Note: the PDK is modified. The flow below ran on IHP SG13G2 with a modified .lib file, in which the cells' delays, pin capacitances and power were randomly rescaled. The results are therefore not those of the original IHP SG13G2. The other PDK files (.lef, .gds, wire RC) are unchanged.

--- config.mk ---
export PLATFORM = ihp-sg13g2
export DESIGN_NAME = div_unit
export DESIGN_NICKNAME = d
export VERILOG_FILES = /design/src/rtl/div_unit.sv
export SDC_FILE = /design/constraint.sdc
export NUM_CORES = 1
export LEC_CHECK = 0
export ABC_CLOCK_PERIOD_IN_PS = 10000
export BUFFER_PORTS_ARGS = -buffer_cell sg13g2_buf_2
export CORE_MARGIN = 18
export CORE_UTILIZATION = 30
export DETAILED_ROUTE_END_ITERATION = 16
export LIB_FILES = /design/modified/sg13g2_stdcell_typ_1p20V_25C.lib
export PLACE_DENSITY_LB_ADDON = 0.2
export SLEW_MARGIN = 20
export SYNTH_ARGS = -nofsm -noshare
export SYNTH_HDL_FRONTEND = slang
export SYNTH_SLANG_ARGS = --single-unit
--- constraint.sdc ---
create_clock -name clock -period 10 [get_ports clock]
set_input_delay 1 -clock clock [delete_from_list [all_inputs] [get_ports clock]]
set_output_delay 1 -clock clock [all_outputs]
set_load 0.05 [all_outputs]
--- src/rtl/div_unit.sv ---
// Multicycle signed restoring divider for MIPS DIV: quotient to lo, remainder to hi.
// One quotient bit per clock on operand magnitudes, then a single sign-fixup cycle.
//
// state  | meaning
// IDLE   | waiting for start; results held
// CALC   | one restoring-division step per edge, WIDTH edges
// FIX    | apply signs and load hi/lo
// DONE   | done pulse for one cycle, back to IDLE
module div_unit #(
  parameter int WIDTH = 32
) (
  input  logic             clock,
  input  logic             reset,
  input  logic             start,
  input  logic [WIDTH-1:0] a,
  input  logic [WIDTH-1:0] b,
  output logic [WIDTH-1:0] hi,
  output logic [WIDTH-1:0] lo,
  output logic             busy,
  output logic             done,
  output logic             div_zero
);

  localparam int CW = $clog2(WIDTH) + 1;

  localparam logic [1:0] S_IDLE = 2'd0;
  localparam logic [1:0] S_CALC = 2'd1;
  localparam logic [1:0] S_FIX  = 2'd2;
  localparam logic [1:0] S_DONE = 2'd3;

  logic [1:0]       state_q, state_d;
  logic [CW-1:0]    cnt_q, cnt_d;
  logic [WIDTH-1:0] rem_q, rem_d;
  logic [WIDTH-1:0] dq_q, dq_d;
  logic [WIDTH-1:0] dvs_q, dvs_d;
  logic             qneg_q, qneg_d;
  logic             rneg_q, rneg_d;
  logic [WIDTH-1:0] hi_q, hi_d;
  logic [WIDTH-1:0] lo_q, lo_d;
  logic             dz_q, dz_d;
  logic [WIDTH:0]   trial;

  // Shifted partial remainder minus divisor; the extra bit is the borrow/sign.
  assign trial = {rem_q, dq_q[WIDTH-1]} - {1'b0, dvs_q};

  always_comb begin
    state_d = state_q;
    cnt_d   = cnt_q;
    rem_d   = rem_q;
    dq_d    = dq_q;
    dvs_d   = dvs_q;
    qneg_d  = qneg_q;
    rneg_d  = rneg_q;
    hi_d    = hi_q;
    lo_d    = lo_q;
    dz_d    = dz_q;
    case (state_q)
      S_IDLE: begin
        if (start) begin
          if (b == '0) begin
            dz_d    = 1'b1;
            state_d = S_DONE;
          end else begin
            // Negating 0x80..0 wraps back to itself, which is the correct unsigned magnitude.
            dq_d    = a[WIDTH-1] ? -a : a;
            dvs_d   = b[WIDTH-1] ? -b : b;
            qneg_d  = a[WIDTH-1] ^ b[WIDTH-1];
            rneg_d  = a[WIDTH-1];
            rem_d   = '0;
            cnt_d   = CW'(WIDTH);
            dz_d    = 1'b0;
            state_d = S_CALC;
          end
        end
      end
      S_CALC: begin
        if (!trial[WIDTH]) begin
          rem_d = trial[WIDTH-1:0];
          dq_d  = {dq_q[WIDTH-2:0], 1'b1};
        end else begin
          rem_d = {rem_q[WIDTH-2:0], dq_q[WIDTH-1]};
          dq_d  = {dq_q[WIDTH-2:0], 1'b0};
        end
        cnt_d = cnt_q - CW'(1);
        if (cnt_q == CW'(1)) state_d = S_FIX;
      end
      S_FIX: begin
        lo_d    = qneg_q ? -dq_q : dq_q;
        hi_d    = rneg_q ? -rem_q : rem_q;
        state_d = S_DONE;
      end
      default: state_d = S_IDLE;
    endcase
  end

  always_ff @(posedge clock or posedge reset) begin
    if (reset) begin
      state_q <= S_IDLE;
      cnt_q   <= '0;
      rem_q   <= '0;
      dq_q    <= '0;
      dvs_q   <= '0;
      qneg_q  <= 1'b0;
      rneg_q  <= 1'b0;
      hi_q    <= '0;
      lo_q    <= '0;
      dz_q    <= 1'b0;
    end else begin
      state_q <= state_d;
      cnt_q   <= cnt_d;
      rem_q   <= rem_d;
      dq_q    <= dq_d;
      dvs_q   <= dvs_d;
      qneg_q  <= qneg_d;
      rneg_q  <= rneg_d;
      hi_q    <= hi_d;
      lo_q    <= lo_d;
      dz_q    <= dz_d;
    end
  end

  assign hi       = hi_q;
  assign lo       = lo_q;
  assign div_zero = dz_q;
  assign busy     = (state_q == S_CALC) || (state_q == S_FIX);
  assign done     = (state_q == S_DONE);

endmodule

--- ihp-sg13g2_excerpts/config.mk ---
# From ihp-sg13g2/config.mk (excerpt)
# A value set with ?= is a default, which the design's own settings replace.
export DONT_USE_CELLS += \
sg13g2_lgcp_1 \
sg13g2_sighold \
sg13g2_slgcp_1 \
sg13g2_dfrbp_2
export IO_PLACER_V ?= Metal2
export IO_PLACER_H ?= Metal3
export MIN_ROUTING_LAYER    ?= Metal2
export MAX_ROUTING_LAYER    ?= Metal5
--- ihp-sg13g2_excerpts/tech.lef ---
# From ihp-sg13g2/lef/sg13g2_tech.lef (excerpt)
LAYER Metal2
  TYPE ROUTING ;
  DIRECTION VERTICAL ;
  PITCH 0.48 ;
  WIDTH 0.20 ;
END Metal2
LAYER Metal3
  TYPE ROUTING ;
  DIRECTION HORIZONTAL ;
  PITCH 0.42 ;
  WIDTH 0.20 ;
END Metal3
LAYER Metal4
  TYPE ROUTING ;
  DIRECTION VERTICAL ;
  PITCH 0.48 ;
  WIDTH 0.20 ;
END Metal4
LAYER Metal5
  TYPE ROUTING ;
  DIRECTION HORIZONTAL ;
  PITCH 0.42 ;
  WIDTH 0.20 ;
END Metal5
# From ihp-sg13g2/lef/sg13g2_stdcell.lef (excerpt)
SITE CoreSite
  CLASS CORE ;
  SIZE 0.48 BY 3.78 ;
END CoreSite
--- ihp-sg13g2_excerpts/setRC.tcl ---
# From ihp-sg13g2/setRC.tcl (excerpt)
# Resistance in kohm and capacitance in pF, per um of wire. Final timing uses extracted values instead.
set_layer_rc -layer Metal2 -resistance 2.53519E-03 -capacitance 1.69121E-04
set_layer_rc -layer Metal3 -resistance 1.54329E-03 -capacitance 1.82832E-04
set_layer_rc -layer Metal4 -resistance 6.31424E-04 -capacitance 1.66454E-04
set_layer_rc -layer Metal5 -resistance 6.84051E-04 -capacitance 8.57431E-05
set_wire_rc -signal -resistance 2.07259E-03 -capacitance 1.73072E-04
set_wire_rc -clock -resistance 2.48603E-03 -capacitance 1.44812E-04
--- ihp-sg13g2_excerpts/modified/cells.lib ---
/* modified .lib: these are not the original PDK's values */
/* Excerpt of the modified library that the flow read. It holds, for a selection of cell families,
   the type with the most total area after synthesis of the first run. It also covers part of the
   worst setup path after synthesis of the first run. Some of that path's arcs have their delay
   table, with only the index points near the path's slews and loads. Of an arc's conditions, only
   those that set its delay on the path are kept. The other tables are samples, cut to their first
   index points. Other cells, attributes and tables are omitted. */
/* /design/modified/sg13g2_stdcell_typ_1p20V_25C.lib (modified) */
library (sg13g2_stdcell_typ_1p20V_25C) {
  delay_model : table_lookup;
  capacitive_load_unit (1,pf);
  leakage_power_unit : "1pW";
  time_unit : "1ns";
  voltage_unit : "1V";
  nom_voltage : 1.2;
  power_lut_template (POWER_7x7ds1) {
    variable_1 : input_transition_time;
    variable_2 : total_output_net_capacitance;
  }
  lu_table_template (TIMING_DELAY_7x7ds1) {
    variable_1 : input_net_transition;
    variable_2 : total_output_net_capacitance;
  }
  power_lut_template (passive_POWER_7x1ds1) {
    variable_1 : input_transition_time;
  }
  cell (sg13g2_a22oi_1) {
    area : 10.8486;
    cell_leakage_power : 127.756;
    pin (Y) {
      direction : "output";
      function : "!((A1*A2)+(B1*B2))";
      timing () {
        related_pin : "B1";
        timing_sense : negative_unate;
        timing_type : combinational;
        when : "(A1 * !A2)";
        cell_rise (TIMING_DELAY_7x7ds1) {
          index_1 ("0.0966, 0.174");
          index_2 ("0.001, 0.0234");
          values ( \
            "0.141902, 0.364868", \
            "0.175694, 0.420607" \
          );
        }
      }
    }
    pin (A1) {
      direction : "input";
      capacitance : 0.00394158;
    }
    pin (A2) {
      direction : "input";
      capacitance : 0.00393153;
    }
    pin (B1) {
      direction : "input";
      capacitance : 0.00385809;
    }
    pin (B2) {
      direction : "input";
      capacitance : 0.00382955;
    }
  }
  cell (sg13g2_and2_1) {
    area : 9.072;
    cell_leakage_power : 103.208;
    pin (X) {
      direction : "output";
      function : "(A*B)";
      timing () {
        related_pin : "A";
        timing_sense : positive_unate;
        timing_type : combinational;
        cell_rise (TIMING_DELAY_7x7ds1) {
          index_1 ("0.0186, 0.0966, 0.174");
          index_2 ("0.001, 0.0234, 0.039");
          values ( \
            "0.0749162, 0.152643, 0.202027", \
            "0.111291, 0.190117, 0.239415", \
            "0.13516, 0.21492, 0.264474" \
          );
        }
      }
    }
    pin (A) {
      direction : "input";
      capacitance : 0.00310192;
    }
    pin (B) {
      direction : "input";
      capacitance : 0.00309407;
    }
  }
  cell (sg13g2_buf_1) {
    area : 7.2576;
    pin (X) {
      direction : "output";
      function : "A";
      timing () {
        related_pin : "A";
        timing_sense : positive_unate;
        timing_type : combinational;
        cell_fall (TIMING_DELAY_7x7ds1) {
          index_1 ("0.0186, 0.0966, 0.174");
          index_2 ("0.001, 0.0234, 0.039");
          values ( \
            "0.0642919, 0.131627, 0.174184", \
            "0.104287, 0.173406, 0.216044", \
            "0.128614, 0.199426, 0.242197" \
          );
        }
      }
    }
    pin (A) {
      direction : "input";
      capacitance : 0.00282924;
    }
  }
  cell (sg13g2_buf_8) {
    area : 23.5872;
    cell_leakage_power : 651.129;
    pin (X) {
      direction : "output";
      function : "A";
    }
    pin (A) {
      direction : "input";
      capacitance : 0.0107072;
    }
  }
  cell (sg13g2_dfrbpq_1) {
    area : 48.9888;
    cell_leakage_power : 597.304;
    pin (Q) {
      direction : "output";
      function : "IQ";
      timing () {
        related_pin : "CLK";
        timing_sense : non_unate;
        timing_type : rising_edge;
        cell_rise (TIMING_DELAY_7x7ds1) {
          index_1 ("0.0186, 0.0966");
          index_2 ("0.001, 0.0234");
          values ( \
            "0.268857, 0.381076", \
            "0.333479, 0.446687" \
          );
        }
      }
    }
    pin (CLK) {
      direction : "input";
      capacitance : 0.00285277;
      internal_power () {
        rise_power (passive_POWER_7x1ds1) {
          index_1 ("0.0186, 0.0966");
          values ( \
            "0.0140294, 0.0135388" \
          );
        }
      }
    }
    pin (D) {
      direction : "input";
      capacitance : 0.00146221;
    }
    pin (RESET_B) {
      direction : "input";
      capacitance : 0.00523926;
    }
    ff (IQ,IQN) {
      clear : "RESET_B'";
      clocked_on : "CLK";
      next_state : "D";
    }
  }
  cell (sg13g2_inv_1) {
    area : 5.4432;
    cell_leakage_power : 70.5636;
    pin (Y) {
      direction : "output";
      function : "!(A)";
      timing () {
        related_pin : "A";
        timing_sense : negative_unate;
        timing_type : combinational;
        cell_rise (TIMING_DELAY_7x7ds1) {
          index_1 ("0.0186, 0.0966, 0.174");
          index_2 ("0.001, 0.0234");
          values ( \
            "0.0345487, 0.142627", \
            "0.0669201, 0.213997", \
            "0.0830916, 0.27053" \
          );
        }
      }
    }
    pin (A) {
      direction : "input";
      capacitance : 0.00301082;
    }
  }
  cell (sg13g2_mux2_1) {
    area : 18.144;
    cell_leakage_power : 224.168;
    pin (X) {
      direction : "output";
      function : "(!S*A0)+(S*A1)";
      timing () {
        related_pin : "A0";
        timing_sense : positive_unate;
        timing_type : combinational;
        cell_rise (TIMING_DELAY_7x7ds1) {
          index_1 ("0.0186, 0.0966");
          index_2 ("0.001, 0.0234");
          values ( \
            "0.0909821, 0.172309", \
            "0.13188, 0.213591" \
          );
        }
      }
    }
    pin (A0) {
      direction : "input";
      capacitance : 0.00280836;
    }
    pin (A1) {
      direction : "input";
      capacitance : 0.00291346;
    }
    pin (S) {
      direction : "input";
      capacitance : 0.00510081;
    }
  }
  cell (sg13g2_nand2_1) {
    area : 7.2576;
    cell_leakage_power : 96.6823;
    pin (Y) {
      direction : "output";
      function : "!(A*B)";
      internal_power () {
        related_pin : "B";
        rise_power (POWER_7x7ds1) {
          index_1 ("0.0186, 0.0966, 0.174");
          index_2 ("0.001, 0.0234");
          values ( \
            "0.00230178, 0.00247588", \
            "0.00212177, 0.00231524", \
            "0.00225905, 0.00224248" \
          );
        }
      }
    }
    pin (A) {
      direction : "input";
      capacitance : 0.00282821;
    }
    pin (B) {
      direction : "input";
      capacitance : 0.00291856;
    }
  }
  cell (sg13g2_nand4_1) {
    area : 10.8864;
    pin (Y) {
      direction : "output";
      function : "!(A*B*C*D)";
      timing () {
        related_pin : "D";
        timing_sense : negative_unate;
        timing_type : combinational;
        cell_fall (TIMING_DELAY_7x7ds1) {
          index_1 ("0.174, 0.3294, 0.6408");
          index_2 ("0.001, 0.0234");
          values ( \
            "0.22264, 0.551647", \
            "0.268382, 0.623066", \
            "0.330236, 0.743384" \
          );
        }
      }
    }
    pin (A) {
      direction : "input";
      capacitance : 0.00281361;
    }
    pin (B) {
      direction : "input";
      capacitance : 0.00295013;
    }
    pin (C) {
      direction : "input";
      capacitance : 0.00296849;
    }
    pin (D) {
      direction : "input";
      capacitance : 0.00293935;
    }
  }
  cell (sg13g2_nor2_1) {
    area : 7.2576;
    cell_leakage_power : 46.4372;
    pin (Y) {
      direction : "output";
      function : "!(A+B)";
    }
    pin (A) {
      direction : "input";
      capacitance : 0.0035576;
    }
    pin (B) {
      direction : "input";
      capacitance : 0.0034153;
    }
  }
  cell (sg13g2_nor4_2) {
    area : 21.7728;
    pin (Y) {
      direction : "output";
      function : "!(A+B+C+D)";
      timing () {
        related_pin : "D";
        timing_sense : negative_unate;
        timing_type : combinational;
        cell_rise (TIMING_DELAY_7x7ds1) {
          index_1 ("0.0186, 0.0966, 0.174, 0.3294");
          index_2 ("0.001, 0.0468");
          values ( \
            "0.106475, 0.581253", \
            "0.147979, 0.625058", \
            "0.178541, 0.67175", \
            "0.221289, 0.770167" \
          );
        }
      }
    }
    pin (A) {
      direction : "input";
      capacitance : 0.00673789;
    }
    pin (B) {
      direction : "input";
      capacitance : 0.00668908;
    }
    pin (C) {
      direction : "input";
      capacitance : 0.00663631;
    }
    pin (D) {
      direction : "input";
      capacitance : 0.00647474;
    }
  }
  cell (sg13g2_o21ai_1) {
    area : 9.072;
    cell_leakage_power : 88.648;
    pin (Y) {
      direction : "output";
      function : "!((A1+A2)*B1)";
      timing () {
        related_pin : "B1";
        timing_sense : negative_unate;
        timing_type : combinational;
        when : "(!A1 * A2)";
        cell_fall (TIMING_DELAY_7x7ds1) {
          index_1 ("0.0186, 0.0966, 0.174");
          index_2 ("0.001, 0.0234, 0.039");
          values ( \
            "0.048852, 0.200674, 0.303496", \
            "0.0821099, 0.263848, 0.368218", \
            "0.0997704, 0.317853, 0.429302" \
          );
        }
      }
      internal_power () {
        related_pin : "B1";
        rise_power (POWER_7x7ds1) {
          index_1 ("0.0186, 0.0966, 0.174");
          index_2 ("0.001, 0.0234, 0.039");
          values ( \
            "0.00177792, 0.00231708, 0.00230907", \
            "0.00161691, 0.00206929, 0.0021102", \
            "0.00177258, 0.00191743, 0.00206058" \
          );
        }
      }
    }
    pin (A1) {
      direction : "input";
      capacitance : 0.00354013;
    }
    pin (A2) {
      direction : "input";
      capacitance : 0.00350763;
    }
    pin (B1) {
      direction : "input";
      capacitance : 0.00337011;
    }
  }
  cell (sg13g2_or2_1) {
    area : 9.072;
    pin (X) {
      direction : "output";
      function : "(A+B)";
      timing () {
        related_pin : "B";
        timing_sense : positive_unate;
        timing_type : combinational;
        cell_fall (TIMING_DELAY_7x7ds1) {
          index_1 ("0.174, 0.3294, 0.6408");
          index_2 ("0.001, 0.0234, 0.039");
          values ( \
            "0.146271, 0.216116, 0.253987", \
            "0.18066, 0.253646, 0.291746", \
            "0.228011, 0.308007, 0.347268" \
          );
        }
      }
    }
    pin (A) {
      direction : "input";
      capacitance : 0.00328344;
    }
    pin (B) {
      direction : "input";
      capacitance : 0.00305517;
    }
  }
  cell (sg13g2_or4_1) {
    area : 14.5152;
    cell_leakage_power : 142.725;
    pin (X) {
      direction : "output";
      function : "(A+B+C+D)";
    }
    pin (A) {
      direction : "input";
      capacitance : 0.00344184;
    }
    pin (B) {
      direction : "input";
      capacitance : 0.00332121;
    }
    pin (C) {
      direction : "input";
      capacitance : 0.00327764;
    }
    pin (D) {
      direction : "input";
      capacitance : 0.00316845;
    }
  }
  cell (sg13g2_xor2_1) {
    area : 14.5152;
    cell_leakage_power : 179.272;
    pin (X) {
      direction : "output";
      function : "(A^B)";
      timing () {
        related_pin : "A";
        timing_sense : non_unate;
        timing_type : combinational;
        cell_rise (TIMING_DELAY_7x7ds1) {
          index_1 ("0.0186, 0.0966");
          index_2 ("0.001, 0.0234, 0.039");
          values ( \
            "0.106882, 0.347014, 0.51148", \
            "0.158958, 0.407256, 0.572257" \
          );
        }
      }
    }
    pin (A) {
      direction : "input";
      capacitance : 0.00700923;
    }
    pin (B) {
      direction : "input";
      capacitance : 0.00626544;
    }
  }
}
Results with the modified .lib:
======== Word level (Yosys, flattened, before mapping) ========
Cells that the tools add are included.
word-level totals
  register bits after elaboration ......... 171
  output and inout port bits .............. 67
  bits of input ports ..................... 67
operators by class
  $add $sub $neg .......................... 6
  equal/unequal tests ..................... 7
  multiplexer cells ....................... 20
  bitwise logic cells ..................... 2
  reductions and logical operators ........ 8
operator list
  operator               count
  $mux W32               9
  $neg A32 Y32           4
  $pmux W32 S2           2
  $sub A33 B32 Y33       1
  $logic_not A32 Y1      1
  $mux W6                2
  $pmux W6 S2            1
  $eq A6 B1 Y1 const B   1
  $mux W2                3
  $ne A2 B2 Y1 const B   3
  $pmux W2 S3            1
  $reduce_and A3 Y1      2
  $sub A6 B1 Y6 const B  1
  $eq A2 B2 Y1 const B   2
  $reduce_and A2 Y1      2
  $eq A2 B1 Y1 const B   1
  $logic_not A2 Y1       1
  $mux W1                2
  $reduce_bool A2 Y1     1
  $logic_or A1 B1 Y1     1
  $not A1 Y1             1
  $xor A1 B1 Y1          1

======== Depth between registers and ports, before layout ========
Gate-level depths: netlist of the first run.
  depth after elaboration ................. 5
  gate-level depth with buffers ........... 19
  depth with buffers taken out ............ 13

======== Worst setup path before layout of the first run ========
OpenSTA, ideal clock, no wires.
  path kind ............................... input to register
  from .................................... input b[0]
  to ...................................... register dq_q[0]
  cell stages on the path ................. 16
  data arrival time ....................... 4.344 ns
  setup slack ............................. 5.418 ns
  path buffers ............................ 4
  setup time .............................. 0.239 ns
  cell sequence ........................... or4_1 -> nor4_2 -> nand4_1 -> nor4_2 -> nand4_1 -> or2_1 -> buf_1 -> or3_1 -> buf_1 -> or3_1 -> a21oi_1 -> nor2_1 -> buf_1 -> buf_1 -> a22oi_1 -> o21ai_1
between the ends
  longest elaborated chain between the ends .. 3
ends and longest elaborated chain
  element                      line  RTL
  start, declared              16    input logic [WIDTH-1:0] b,
  $logic_not A32 Y1            60    if (b == '0) begin
  $ne A2 B2 Y1 (no line)       --
  $reduce_and A3 Y1 (no line)  --
  end signal, assigned         112   dq_q <= dq_d;
  end, declared                34    logic [WIDTH-1:0] dq_q, dq_d;
Every way passes these cells.
A chain may end at the register's enable or synchronous reset.

======== Final worst setup path of the first run ========
  from .................................... register dq_q[31]
  to ...................................... register rem_q[5]
between the ends
  longest elaborated chain between the ends .. 3
ends and longest elaborated chain
  element               line  RTL
  $sub A33 B32 Y33      44    assign trial = {rem_q, dq_q[WIDTH-1]} - {1'b0, dvs_q};
  $mux W32              77    if (!trial[WIDTH]) begin
  $pmux W32 S2          57    case (state_q)
  end signal, assigned  111   rem_q <= rem_d;
  end, declared         33    logic [WIDTH-1:0] rem_q, rem_d;
Every way passes these cells.

======== The excerpt's cells in the synthesized netlist of the first run ========
instances and area
  library cell                   count  total area (um^2)
  dfrbpq_1                       171    8377.1
  o21ai_1                        189    1714.6
  nand2_1                        228    1654.7
  xor2_1                         95     1378.9
  nor2_1                         78     566.1
  a22oi_1                        52     564.1
  buf_8                          20     471.7
  buf_1                          61     442.7
  inv_1                          63     342.9
  or4_1                          14     203.2
  or2_1                          17     154.2
  and2_1                         11     99.8
  mux2_1                         5      90.7
  nand4_1                        8      87.1
  nor4_2                         4      87.1
  types not in the excerpt (22)  380    4370.9
  total                          1396   20606.0

======== Cell delays on the worst setup path before layout of the first run ========
OpenSTA, ideal clock, no wires.
launch
  path kind ............................... input to register
  input arrival ........................... 1.0000 ns
arc by arc
  library cell  pins     transitions   input slew (ns)  fanout  load capacitance (pF)  cell delay (ns)  output arrival (ns)
  or4_1         A to X   fall to fall  0.0000           3       0.0120                 0.2319           1.2319
  nor4_2        D to Y   fall to rise  0.0738           3       0.0096                 0.2252           1.4571
  nand4_1       D to Y   rise to fall  0.2492           3       0.0120                 0.4132           1.8703
  nor4_2        D to Y   fall to rise  0.3127           4       0.0132                 0.3617           2.2320
  nand4_1       C to Y   rise to fall  0.3494           2       0.0058                 0.3470           2.5791
  or2_1         B to X   fall to fall  0.2307           1       0.0028                 0.1645           2.7436
  buf_1         A to X   fall to fall  0.0354           5       0.0155                 0.1167           2.8603
  or3_1         C to X   fall to fall  0.0695           1       0.0028                 0.1429           3.0032
  buf_1         A to X   fall to fall  0.0366           5       0.0155                 0.1173           3.1205
  or3_1         C to X   fall to fall  0.0694           2       0.0066                 0.1563           3.2768
  a21oi_1       A1 to Y  fall to rise  0.0473           3       0.0179                 0.2551           3.5319
  nor2_1        B to Y   rise to fall  0.2899           1       0.0028                 0.1290           3.6609
  buf_1         A to X   fall to fall  0.1010           8       0.0281                 0.1878           3.8486
  buf_1         A to X   fall to fall  0.1152           10      0.0350                 0.2114           4.0601
  a22oi_1       B1 to Y  fall to rise  0.1404           1       0.0035                 0.1869           4.2470
  o21ai_1       B1 to Y  rise to fall  0.1417           1       0.0015                 0.0967           4.3437
at the end point
  data arrival time ....................... 4.3437 ns
  required time ........................... 9.7614 ns
  setup slack ............................. 5.4177 ns

Results with the modified .lib:
==> impl_metrics.prom, run 1 <==
# TYPE chip_impl_metric gauge
chip_impl_metric{name="finalNetCount",unit=""} 1655
chip_impl_info{name="top_signal_layer_used",value="Metal4"} 1
chip_impl_info{name="synthFlopType",value="sg13g2_dfrbpq_1"} 1
chip_impl_metric{name="port_buffers",unit=""} 133
chip_impl_metric{name="detailedPlacementHpwl",unit="µm"} 35900
chip_impl_metric{name="place_ws",unit="ns"} 3.60
chip_impl_metric{name="number_of_design_rule_violations_left_after_detail_routing",unit=""} 0
chip_impl_metric{name="final.setup_skew",unit="ns"} 0.0120
chip_impl_metric{name="nWellTaps",unit=""} 0
chip_impl_metric{name="max_freq",unit="MHz"} 158
chip_impl_metric{name="setup_viol",unit=""} 0
chip_impl_metric{name="leakagePower",unit="µW"} 3.16
chip_impl_metric{name="dr_wl_metal4",unit="µm"} 777
chip_impl_metric{name="cts_max_level",unit=""} 5
chip_impl_metric{name="metal3_wirelength",unit="µm"} 21800
chip_impl_metric{name="ys_types",unit=""} 37
chip_impl_metric{name="worst_hold_slack",unit="ns"} 0.507
chip_impl_metric{name="antenna_found_initial",unit=""} 0
chip_impl_metric{name="final.period_utilization",unit=""} 0.634
chip_impl_metric{name="postLayoutSetupSlackWorst",unit="ns"} 3.66
chip_impl_metric{name="grt_start_max_net_pins",unit=""} 17
chip_impl_metric{name="number_of_global_route_vias_before_repair",unit=""} 10200
chip_impl_metric{name="number_of_instances_in_the_placed_design",unit=""} 1537
chip_impl_metric{name="maxCapViolCount",unit=""} 0
chip_impl_metric{name="boundaryPins",unit=""} 134
chip_impl_metric{name="critPathArrivalTime",unit="ns"} 6.63
chip_impl_metric{name="syn_avg_cell_area",unit="µm²"} 14.8
chip_impl_metric{name="post_cts_resized",unit=""} 0
chip_impl_metric{name="worst-slew-pin-transition",unit="ns"} 0.898
chip_impl_metric{name="globalRoute.totalOverflow",unit=""} 0
chip_impl_metric{name="placeableCoreArea",unit="µm²"} 68200
chip_impl_metric{name="maxSlewHeadroom",unit=""} 0.642
chip_impl_metric{name="area_growth",unit="%"} 11.6
chip_impl_metric{name="timing.critical_path.fanout_max",unit=""} 8
chip_impl_metric{name="drv_fanout",unit=""} 1
chip_impl_metric{name="later_pin_clock_latency_in_the_skew_report",unit="ns"} 0.52
chip_impl_metric{name="ys_seq_area_frac",unit=""} 0.407
chip_impl_info{name="tritoncts",value="built"} 1
chip_impl_metric{name="power_density",unit="nW/µm²"} 188
chip_impl_metric{name="layout-drive-gt1-share",unit=""} 0.136
chip_impl_metric{name="grt_first_pass_wirelength",unit="µm"} 68500
chip_impl_metric{name="die-height",unit="µm"} 298
chip_impl_metric{name="timing.final.crit_period",unit="ns"} 6.34
chip_impl_metric{name="routed_wire_length_per_instance",unit="µm"} 27.8
chip_impl_info{name="rsz0062_at_grt",value="false"} 1
chip_impl_metric{name="peakVddDrop",unit="V"} 0.00456
chip_impl_metric{name="numClockSinks",unit=""} 171
chip_impl_metric{name="post_cts_clock_slew_at_the_launch_and_capture_registers_of_the_worst_setup_and_hold_paths",unit="ns"} 0.03
chip_impl_metric{name="clock_tree.buffer_depth",unit=""} 3
chip_impl_metric{name="hold_buffers",unit=""} 0
chip_impl_metric{name="setup-tns-final",unit="ns"} 0
chip_impl_info{name="critPathCaptureType",value="flop"} 1
chip_impl_info{name="min-delay-path-class",value="reg2reg"} 1
chip_impl_metric{name="layout.cells.non_filler",unit=""} 1597
chip_impl_metric{name="drt_pre_antenna_iters",unit=""} 4
chip_impl_metric{name="globalRouteTotalUtil",unit=""} 0.0653
chip_impl_metric{name="post_synth_instance_area",unit="µm²"} 20600
chip_impl_metric{name="filler_cell_count",unit=""} 4542
chip_impl_info{name="run_status",value="complete, but fails checks"} 1
chip_impl_metric{name="drt-vias-per-instance",unit=""} 6.09
chip_impl_metric{name="syn-num-nets",unit=""} 1463
chip_impl_metric{name="synth_seq_cells",unit=""} 171
chip_impl_info{name="critical_path.startpoint_type",value="flop"} 1
chip_impl_metric{name="die_width",unit="µm"} 298
chip_impl_metric{name="antenna-diode-count",unit=""} 0
chip_impl_metric{name="metal2_length",unit="µm"} 21900
chip_impl_metric{name="drt-initial-drc-count",unit=""} 395
chip_impl_metric{name="antenna_left",unit=""} 0
chip_impl_metric{name="cts_made_buffers",unit=""} 49
chip_impl_metric{name="ys_warn_count",unit=""} 1
chip_impl_metric{name="detailroute.via_count",unit=""} 9719
chip_impl_info{name="failed_checks",value="max-fanout violations"} 1
chip_impl_info{name="setup.worst_path.class",value="reg2reg"} 1
chip_impl_metric{name="cts_setup_buffers",unit=""} 0
chip_impl_metric{name="cp_data_required_time",unit="ns"} 10.29
chip_impl_metric{name="finalWeightedCongestion",unit=""} 0.465
chip_impl_metric{name="syn_inst",unit=""} 1396
chip_impl_metric{name="initial_core_util",unit=""} 0.302
chip_impl_metric{name="die-area",unit="µm²"} 88900
chip_impl_metric{name="slew_viol_final",unit=""} 0
chip_impl_metric{name="core.rowCount",unit=""} 69
chip_impl_metric{name="totalWireLength",unit="µm"} 44400
chip_impl_info{name="cts-root-buf",value="sg13g2_buf_8"} 1
chip_impl_metric{name="hold_violations",unit=""} 0
==> kinds of logic (layout without fill, tap and decap cells) <==
logic type / after synthesis / after routing / synth area share
AO/OA/AOI/OAI: 314 / 314 / 0.148
XOR/XNOR: 187 / 187 / 0.132
buffers and inverters: 177 / 378 / 0.0776
flip-flops: 171 / 171 / 0.407
multiplexers: 5 / 5 / 0.00440
AND/OR/NAND/NOR: 542 / 542 / 0.232
==> where the power goes <==
group | internal [µW] | switching (µW)
sequential | 1720 | 229
clock | 405 | 254
combinational | 687 | 1030
total | 2810 | 1510
==> critical path: stages (launching register included) <==
cell,delay [ns]
sg13g2_dfrbpq_1,0.44
sg13g2_nand2b_1,0.27
sg13g2_a21oi_1,0.21
sg13g2_o21ai_1,0.52
sg13g2_a221oi_1,0.45
sg13g2_nor4_1,0.69
sg13g2_nor4_2,0.40
sg13g2_a221oi_1,0.76
sg13g2_or4_2,0.30
sg13g2_nand4_1,0.59
sg13g2_buf_1,0.35
sg13g2_buf_1,0.33
sg13g2_nor3_2,0.27
sg13g2_xor2_1,0.29
sg13g2_a22oi_1,0.16
sg13g2_inv_1,0.09
==> final timing paths <==
kind                                           start                     end  slack (ns)  cells after the start
min in group asynchronous                      reset  state_q[1]$_DFFE_PP0P_        1.22                      2
worst max register to register  dq_q[31]$_DFFE_PP0P_    rem_q[5]$_DFFE_PP0P_        3.66                     15
worst min-delay path               lo[0]$_DFFE_PP0P_       lo[0]$_DFFE_PP0P_        0.51                      1
max in group asynchronous                      reset       hi[6]$_DFFE_PP0P_        7.18                      7
worst min register to register     lo[0]$_DFFE_PP0P_       lo[0]$_DFFE_PP0P_        0.51                      1
worst max-delay path            dq_q[31]$_DFFE_PP0P_    rem_q[5]$_DFFE_PP0P_        3.66                     15
==> registers in the layout (all words and copies together) (netlist names) <==
signal	flops
hi	32
state_q	2
lo	32
rneg_q	1
div_zero	1
cnt_q	6
qneg_q	1
dvs_q	32
rem_q	32
dq_q	32
==> stage by stage <==
stage                     total power, µW  utilization  instance area (µm²)
final                                4320        0.337                23000
after detailed placement             3690        0.314                21400
after floorplan                      3400            -                20600
after global placement               3680        0.314                21400
after CTS                            4360        0.337                23000
after global routing                 4600        0.337                23000
==> synthesized netlist by cell type, drive strengths merged, types with 10 or more instances <==
master	n	area [µm²]
a21o	10	127
a21oi	51	468
a221oi	12	174
a22oi	52	564
and2	11	99.8
buf	110	1230
dfrbpq	171	8380
inv	67	372
nand2	228	1650
nand2b	41	377
nand3	13	118
nor2	79	577
nor2b	33	299
nor3	56	660
nor4	18	240
o21ai	189	1710
or2	19	176
or3	15	191
or4	15	220
xnor2	92	1340
xor2	95	1380
==> cell usage in the layout, fill, tap and decap left out, types with 3 or more instances in the layout <==
cell | Yosys | final
sg13g2_inv_2 | 4 | 4
sg13g2_or3_1 | 15 | 15
sg13g2_or2_1 | 17 | 17
sg13g2_nor2b_1 | 33 | 33
sg13g2_a21oi_1 | 50 | 50
sg13g2_nor3_1 | 35 | 35
sg13g2_nand3_1 | 13 | 13
sg13g2_buf_1 | 61 | 118
sg13g2_a221oi_1 | 12 | 12
sg13g2_buf_2 | 20 | 133
sg13g2_nand3b_1 | 3 | 3
sg13g2_a21o_1 | 10 | 10
sg13g2_nor4_2 | 4 | 4
sg13g2_nand2b_1 | 40 | 40
sg13g2_inv_1 | 63 | 74
sg13g2_or4_1 | 14 | 14
sg13g2_buf_16 | 0 | 16
sg13g2_xnor2_1 | 92 | 92
sg13g2_nor2_1 | 78 | 78
sg13g2_nor4_1 | 14 | 14
sg13g2_nor3_2 | 21 | 21
sg13g2_o21ai_1 | 189 | 189
sg13g2_nand4_1 | 8 | 8
sg13g2_buf_8 | 20 | 33
sg13g2_mux2_1 | 5 | 5
sg13g2_xor2_1 | 95 | 95
sg13g2_dfrbpq_1 | 171 | 171
sg13g2_a22oi_1 | 52 | 52
sg13g2_nand2_1 | 228 | 228
sg13g2_and2_1 | 11 | 11
==> cell type report <==
cell class | instances | area, µm² | area share
clock buffer | 49 | 1500 | 0.0654
clock inverter | 11 | 59.9 | 0.00260
inverter | 67 | 372 | 0.0162
multi-input combinational | 1048 | 10600 | 0.462
sequential | 171 | 8380 | 0.364
timing repair buffer | 251 | 2060 | 0.0897
==> routing by layer <==
layer   up-vias  GRT usage
Metal4        0          0
Metal3      126      0.117
Metal5        -          0
Metal1     5183          -
Metal2     4410      0.146
No activity file was read; power rests on OpenSTA's default activity.
==> inputs of run 2 (changes only) <==
- ABC_CLOCK_PERIOD_IN_PS: 10000 -> 6300
- clock period: 10 -> 6.3 ns (I/O delays scaled with it)
Results with the modified .lib:
==> run 2 against run 1 <==
Effect of this change:
- the flow still finishes with violations (max-fanout violations)
- flip-flop and latch count unchanged
- final area is 0.40% higher
- non-clock buffer count rose by 12
- core utilization increased by 0.14 points
- clock-buffer cell count is the same
- clock power is 60% higher
- critical endpoint is now rem_q[7]$_DFFE_PP0P_
- largest power group unchanged
==> impl_metrics.prom, run 2 (synthesized netlist as in run 1, its figures left out) <==
# TYPE chip_impl_metric gauge
chip_impl_metric{name="nWellTaps",unit=""} 0
chip_impl_info{name="critical_path.startpoint_type",value="flop"} 1
chip_impl_metric{name="critPathArrivalTime",unit="ns"} 5.99
chip_impl_metric{name="post_cts_clock_slew_at_the_launch_and_capture_registers_of_the_worst_setup_and_hold_paths",unit="ns"} 0.04
chip_impl_metric{name="antenna-diode-count",unit=""} 0
chip_impl_metric{name="timing.critical_path.buf_inv",unit=""} 4
chip_impl_info{name="cp_cell_sequence",value="nand2b_1, a21oi_1, o21ai_1, a221oi_1, nor4_1, nor4_2, a221oi_1, buf_1, o21ai_1, nand4_1, buf_1, buf_1, nor3_2, xor2_1, a22oi_1, inv_1"} 1
chip_impl_metric{name="post_cts_resized",unit=""} 0
chip_impl_metric{name="reg2regPathDepth",unit=""} 16
chip_impl_info{name="run_status",value="complete, but fails checks"} 1
chip_impl_metric{name="finalNetCount",unit=""} 1667
chip_impl_metric{name="worst_hold_path.num_cells",unit=""} 3
chip_impl_info{name="min-delay-path-class",value="in2reg"} 1
chip_impl_metric{name="detailedPlacementHpwl",unit="µm"} 36700
chip_impl_info{name="cts-root-buf",value="sg13g2_buf_8"} 1
chip_impl_metric{name="cts_max_level",unit=""} 5
chip_impl_metric{name="drv_fanout",unit=""} 1
chip_impl_metric{name="cp.depth",unit=""} 16
chip_impl_metric{name="final.setup_skew",unit="ns"} 0.0132
chip_impl_metric{name="hold_violations",unit=""} 0
chip_impl_metric{name="cts_setup_buffers",unit=""} 0
chip_impl_metric{name="number_of_design_rule_violations_left_after_detail_routing",unit=""} 0
chip_impl_metric{name="cts_made_buffers",unit=""} 49
chip_impl_metric{name="max_stage_delay",unit="ns"} 0.73
chip_impl_metric{name="grt_start_max_net_pins",unit=""} 17
chip_impl_metric{name="boundaryPins",unit=""} 134
chip_impl_metric{name="drt-vias-per-instance",unit=""} 6.13
chip_impl_metric{name="routed_wire_length_per_instance",unit="µm"} 28.4
chip_impl_info{name="mostFrequentLayoutCells",value="sg13g2_nand2_1, sg13g2_o21ai_1, sg13g2_dfrbpq_1"} 1
chip_impl_metric{name="antenna_left",unit=""} 0
chip_impl_metric{name="area_growth",unit="%"} 12.1
chip_impl_metric{name="antenna_found_initial",unit=""} 0
chip_impl_metric{name="finalWeightedCongestion",unit=""} 0.473
chip_impl_metric{name="totalWireLength",unit="µm"} 45700
chip_impl_metric{name="hold_buffers",unit=""} 0
chip_impl_metric{name="worst-slew-pin-transition",unit="ns"} 0.744
chip_impl_info{name="most_frequent_cp_cell",value="sg13g2_buf_1"} 1
chip_impl_metric{name="maxSlewHeadroom",unit=""} 0.703
chip_impl_metric{name="slew_viol_final",unit=""} 0
chip_impl_metric{name="number_of_global_route_vias_before_repair",unit=""} 10400
chip_impl_metric{name="placeableCoreArea",unit="µm²"} 68200
chip_impl_metric{name="detailroute.via_count",unit=""} 9869
chip_impl_metric{name="drt-initial-drc-count",unit=""} 449
chip_impl_metric{name="layout-drive-gt1-share",unit=""} 0.137
chip_impl_info{name="path_delay_family",value="compound AO/OA/AOI/OAI gates"} 1
chip_impl_metric{name="postLayoutSetupSlackWorst",unit="ns"} 0.615
chip_impl_metric{name="initial_core_util",unit=""} 0.302
chip_impl_metric{name="final.period_utilization",unit=""} 0.902
chip_impl_info{name="failed_checks",value="max-fanout violations"} 1
chip_impl_metric{name="setup_viol",unit=""} 0
chip_impl_metric{name="peakVddDrop",unit="V"} 0.0123
chip_impl_metric{name="clock_tree.buffer_depth",unit=""} 3
chip_impl_metric{name="place_ws",unit="ns"} 0.581
chip_impl_metric{name="timing.final.crit_period",unit="ns"} 5.69
chip_impl_info{name="tritoncts",value="built"} 1
chip_impl_metric{name="port_buffers",unit=""} 133
chip_impl_info{name="mostFrequentLayoutCell",value="sg13g2_nand2_1"} 1
chip_impl_info{name="critPathCaptureType",value="flop"} 1
chip_impl_metric{name="numClockSinks",unit=""} 171
chip_impl_metric{name="timing.critical_path.fanout_max",unit=""} 8
chip_impl_metric{name="grt_first_pass_wirelength",unit="µm"} 69900
chip_impl_metric{name="core.rowCount",unit=""} 69
chip_impl_info{name="rsz0062_at_grt",value="false"} 1
chip_impl_metric{name="max_freq",unit="MHz"} 176
chip_impl_metric{name="power_density",unit="nW/µm²"} 300
chip_impl_metric{name="globalRouteTotalUtil",unit=""} 0.0670
chip_impl_metric{name="maxCapViolCount",unit=""} 0
chip_impl_metric{name="setup-tns-final",unit="ns"} 0
chip_impl_metric{name="die_width",unit="µm"} 298
chip_impl_metric{name="die-height",unit="µm"} 298
chip_impl_metric{name="cp_data_required_time",unit="ns"} 6.61
chip_impl_metric{name="globalRoute.totalOverflow",unit=""} 0
chip_impl_metric{name="drt_pre_antenna_iters",unit=""} 4
chip_impl_info{name="slowest_stage",value="sg13g2_nor4_1"} 1
chip_impl_metric{name="die-area",unit="µm²"} 88900
chip_impl_info{name="setup.worst_path.class",value="reg2reg"} 1
chip_impl_metric{name="later_pin_clock_latency_in_the_skew_report",unit="ns"} 0.53
chip_impl_metric{name="leakagePower",unit="µW"} 3.16
[run 2: cell types whose count changed in the layout (fill, tap and decap cells not counted), sizes merged]
cell and delta:
buf +12
[run 2: report_power, final]
| part | internal (µW) | total [µW] | switching (µW) |
|---|---|---|---|
| Sequential | 2720 | 3080 | 354 |
| Combinational | 1100 | 2790 | 1690 |
| Clock | 643 | 1060 | 413 |
[run 2: metrics by stage]
step / util / std cells / area, µm² / power (µW) / hold slack, ns
4_1_cts: 0.339 / 1609 / 23100 / 6970 / 0.442
6_report: 0.339 / 1609 / 23100 / 6930 / 0.466
3_3_place_gp: 0.316 / 1549 / 21500 / 5900 / 0.495
3_5_place_dp: 0.316 / 1549 / 21500 / 5910 / 0.494
5_1_grt: 0.339 / 1609 / 23100 / 7350 / 0.461
2_1_floorplan: - / 1396 / 20600 / 5380 / 0.517
[run 2: tightest hold or removal path, cell delays in order]
cell            delay, ns
sg13g2_buf_2         0.10
sg13g2_or2_1         0.09
sg13g2_a21oi_1       0.09
[run 2: final timing paths]
kind	startpoint	endpoint	slack, ns
setup / recovery	dq_q[31]$_DFFE_PP0P_	rem_q[7]$_DFFE_PP0P_	0.61
hold / removal	b[30]	dvs_q[31]$_DFFE_PP0P_	0.47
min in group asynchronous	reset	state_q[1]$_DFFE_PP0P_	0.81
hold reg to reg	div_zero$_DFFE_PP0P_	div_zero$_DFFE_PP0P_	0.51
setup reg to reg	dq_q[31]$_DFFE_PP0P_	rem_q[7]$_DFFE_PP0P_	0.61
max in group asynchronous	reset	hi[3]$_DFFE_PP0P_	4.29
[run 2: cell type report]
cell class,instances,area (µm²)
Fill cell,4537,45100
Multi-Input combinational cell,1048,10600
Sequential cell,171,8380
Timing Repair Buffer,263,2150
Clock buffer,49,1500
Inverter,67,374
Clock inverter,11,59.9
[run 2: layer usage]
layer / share of wire / wire length (µm) / vias to the layer above / global-route usage
Metal4: 0.0081 / 369 / 2 / 0
Metal1: - / - / 5215 / -
Metal5: 0.000088 / 4 / - / 0
Metal3: 0.50 / 22700 / 94 / 0.121
Metal2: 0.49 / 22600 / 4558 / 0.150
==> inputs of run 3 (changes only) <==
- ABC_AREA: unset -> 1
Results with the modified .lib:
==> run 3 against run 2 <==
Effect of this change:
- the flow finishes with violations (max-fanout violations, negative setup slack)
- global-route usage shrank 0.14 points
- register-to-register slack lost 0.70 ns
- sequential power is essentially flat
- clock-buffer cell count is the same
- hold slack gained 0.0099 ns
- clock skew shrank 0.0034 ns
- core utilization grew 4.6 points
- die area shrank 4.3%
- first-iteration DRC count shrank 5.3%
- setup slack lost 0.70 ns
- synthesized cell count grew 2.9%
- critical endpoint is now lo[31]$_DFFE_PP0P_
- largest cell class unchanged
==> impl_metrics.prom, run 3 <==
# TYPE chip_impl_metric gauge
chip_impl_info{name="mostFrequentLayoutCell",value="sg13g2_nand2_1"} 1
chip_impl_metric{name="maxCapViolCount",unit=""} 0
chip_impl_metric{name="die-area",unit="µm²"} 85100
chip_impl_metric{name="drt-initial-drc-count",unit=""} 425
chip_impl_metric{name="max_stage_delay",unit="ns"} 0.35
chip_impl_metric{name="die-height",unit="µm"} 292
chip_impl_metric{name="later_pin_clock_latency_in_the_skew_report",unit="ns"} 0.53
chip_impl_metric{name="layout-drive-gt1-share",unit=""} 0.219
chip_impl_metric{name="number_of_instances_in_the_placed_design",unit=""} 1713
chip_impl_metric{name="globalRoute.totalOverflow",unit=""} 0
chip_impl_metric{name="filler_cell_count",unit=""} 4207
chip_impl_metric{name="die_width",unit="µm"} 292
chip_impl_metric{name="critPathArrivalTime",unit="ns"} 6.63
chip_impl_metric{name="placeableCoreArea",unit="µm²"} 64700
chip_impl_info{name="most_common_library_cells_after_synthesis",value="sg13g2_nand2_1, sg13g2_dfrbpq_1, sg13g2_nor2_1, sg13g2_a21oi_1, sg13g2_inv_1"} 1
chip_impl_info{name="most_frequent_cp_cell",value="sg13g2_nand2b_2"} 1
chip_impl_metric{name="finalWeightedCongestion",unit=""} 0.504
chip_impl_metric{name="detailedPlacementHpwl",unit="µm"} 34000
chip_impl_info{name="synthMostInstantiatedCell",value="sg13g2_nand2_1"} 1
chip_impl_metric{name="ys_warn_count",unit=""} 1
chip_impl_metric{name="synth_seq_cells",unit=""} 171
chip_impl_info{name="tritoncts",value="built"} 1
chip_impl_info{name="run_status",value="complete, but fails checks"} 1
chip_impl_info{name="rsz0062_at_grt",value="true"} 1
chip_impl_metric{name="timing.final.crit_period",unit="ns"} 6.39
chip_impl_metric{name="place_ws",unit="ns"} -0.542
chip_impl_metric{name="routed_wire_length_per_instance",unit="µm"} 23.8
chip_impl_metric{name="layout.cells.non_filler",unit=""} 1816
chip_impl_metric{name="antenna_found_initial",unit=""} 0
chip_impl_metric{name="totalWireLength",unit="µm"} 43100
chip_impl_metric{name="fin_total_pwr",unit="µW"} 7640
chip_impl_metric{name="syn_avg_cell_area",unit="µm²"} 13.7
chip_impl_metric{name="boundaryPins",unit=""} 134
chip_impl_metric{name="area_growth",unit="%"} 26.9
chip_impl_metric{name="nWellTaps",unit=""} 0
chip_impl_metric{name="drv_fanout",unit=""} 1
chip_impl_info{name="failed_checks",value="max-fanout violations, negative setup slack"} 1
chip_impl_metric{name="ys_types",unit=""} 36
chip_impl_metric{name="globalRouteTotalUtil",unit=""} 0.0656
chip_impl_metric{name="numClockSinks",unit=""} 171
chip_impl_metric{name="detailroute.via_count",unit=""} 9825
chip_impl_metric{name="port_buffers",unit=""} 133
chip_impl_metric{name="fin_util",unit=""} 0.385
chip_impl_metric{name="setup_viol",unit=""} 4
chip_impl_info{name="critical_path.startpoint_type",value="flop"} 1
chip_impl_metric{name="number_of_design_rule_violations_left_after_detail_routing",unit=""} 0
chip_impl_info{name="critPathCaptureType",value="flop"} 1
chip_impl_metric{name="worst-slew-pin-transition",unit="ns"} 0.557
chip_impl_metric{name="final.setup_skew",unit="ns"} 0.00982
chip_impl_metric{name="slew_viol_final",unit=""} 0
chip_impl_metric{name="syn-num-nets",unit=""} 1503
chip_impl_metric{name="core.rowCount",unit=""} 67
chip_impl_metric{name="hold_violations",unit=""} 0
chip_impl_metric{name="maxSlewHeadroom",unit=""} 0.778
chip_impl_metric{name="leakagePower",unit="µW"} 2.84
chip_impl_metric{name="postLayoutSetupSlackWorst",unit="ns"} -0.0866
chip_impl_metric{name="drt-vias-per-instance",unit=""} 5.41
chip_impl_info{name="synthFlopType",value="sg13g2_dfrbpq_1"} 1
chip_impl_info{name="cts-root-buf",value="sg13g2_buf_8"} 1
chip_impl_metric{name="initial_core_util",unit=""} 0.303
chip_impl_metric{name="clock_tree.buffer_depth",unit=""} 3
chip_impl_metric{name="setup-tns-final",unit="ns"} -0.110
chip_impl_metric{name="antenna-diode-count",unit=""} 0
chip_impl_metric{name="grt_start_max_net_pins",unit=""} 17
chip_impl_info{name="synth.largest_area_cell",value="sg13g2_dfrbpq_1"} 1
chip_impl_metric{name="antenna_left",unit=""} 0
chip_impl_metric{name="timing.critical_path.fanout_max",unit=""} 2
chip_impl_metric{name="cts_max_level",unit=""} 5
chip_impl_metric{name="peakVddDrop",unit="V"} 0.00710
chip_impl_metric{name="post-synth-top-area-fraction",unit=""} 0.427
chip_impl_metric{name="power_density",unit="nW/µm²"} 307
chip_impl_metric{name="finalNetCount",unit=""} 1874
chip_impl_info{name="slowest_stage",value="sg13g2_dfrbpq_2"} 1
chip_impl_metric{name="syn_inst",unit=""} 1436
chip_impl_metric{name="sequential_cell_area",unit="µm²"} 8390
chip_impl_metric{name="number_of_global_route_vias_before_repair",unit=""} 10200
chip_impl_metric{name="post_cts_clock_slew_at_the_launch_and_capture_registers_of_the_worst_setup_and_hold_paths",unit="ns"} 0.03
chip_impl_metric{name="grt_first_pass_wirelength",unit="µm"} 66000
chip_impl_metric{name="cp_data_required_time",unit="ns"} 6.54
chip_impl_metric{name="cts_made_buffers",unit=""} 49
chip_impl_info{name="post_synth_main_area_contributors",value="sg13g2_dfrbpq_1, sg13g2_nand2_1, sg13g2_xnor2_1"} 1
chip_impl_metric{name="post_synth_instance_area",unit="µm²"} 19600
chip_impl_info{name="min-delay-path-class",value="in2reg"} 1
chip_impl_info{name="setup.worst_path.class",value="reg2reg"} 1
chip_impl_metric{name="max_freq",unit="MHz"} 157
chip_impl_metric{name="ys_seq_area_frac",unit=""} 0.427
chip_impl_metric{name="final.period_utilization",unit=""} 1.01
chip_impl_metric{name="multi_input_comb_area",unit="µm²"} 10200
chip_impl_info{name="mostFrequentLayoutCells",value="sg13g2_nand2_1, sg13g2_buf_1, sg13g2_dfrbpq_1"} 1
chip_impl_metric{name="drt_pre_antenna_iters",unit=""} 5
[run 3: per-layer routing]
layer   vias to the layer above  track usage  wire length (µm)
Metal5                        -            0                43
Metal4                        2            0               536
Metal3                       79        0.116             20300
Metal2                     4284        0.149             22200
Metal1                     5460            -                 -
[run 3: cell families (layout without fill, tap and decap cells)]
family,count (synthesis),count (layout),synth area share
buffers and inverters,182,562,0.0638
DFF,171,171,0.427
and+or+nand+nor,712,712,0.300
xor gates and xnor gates,129,129,0.0955
AOI/OAI and AO/OA,242,242,0.114
[run 3: critical path, delay by kind of cell, from the launching register on]
family | cells | cell delay, ns
buf+inv | 2 | 0.22
compound gates | 4 | 0.68
flops | 1 | 0.35
simple gates | 27 | 4.86
[run 3: final timing paths]
path                       cells past startpoint  slack, ns                   end            startpoint
max reg2reg                                   33      -0.09    lo[31]$_DFFE_PP0P_   dq_q[0]$_DFFE_PP0P_
max in group asynchronous                      7       4.07    hi[25]$_DFFE_PP0P_                 reset
max                                           33      -0.09    lo[31]$_DFFE_PP0P_   dq_q[0]$_DFFE_PP0P_
min                                            3       0.48  dq_q[31]$_DFFE_PP0P_                 a[30]
min in group asynchronous                      2       0.58     lo[7]$_DFFE_PP0P_                 reset
min reg2reg                                    2       0.55  dq_q[29]$_DFFE_PP0P_  dq_q[29]$_DFFE_PP0P_
[run 3: timing repair]
item | 4_1_cts | 5_1_grt
setup buffers | 3 | 41
endpoints found under the setup margin | 5 | 112
hold buffers | 0 | 0
resized for setup | 3 | 143
pin swaps | 2 | 60
[run 3: power breakdown]
part           total (µW)  switching [µW]  internal (µW)
Combinational        3520            2020           1500
Sequential           3060             255           2800
Clock                1060             414            643
[run 3: cell type report]
class	instances	share of cell area
inverter	122	0.0301
multi-input combinational	1083	0.412
timing repair buffer	380	0.158
clock inverter	11	0.00241
sequential	171	0.337
clock buffer	49	0.0604
[run 3: metrics by stage]
step	hold slack [ns]	cell area, µm²
floorplan	0.496	19600
global placement	0.523	22000
detailed placement	0.536	22000
CTS	0.419	23600
global route	0.435	24900
finish	0.476	24900
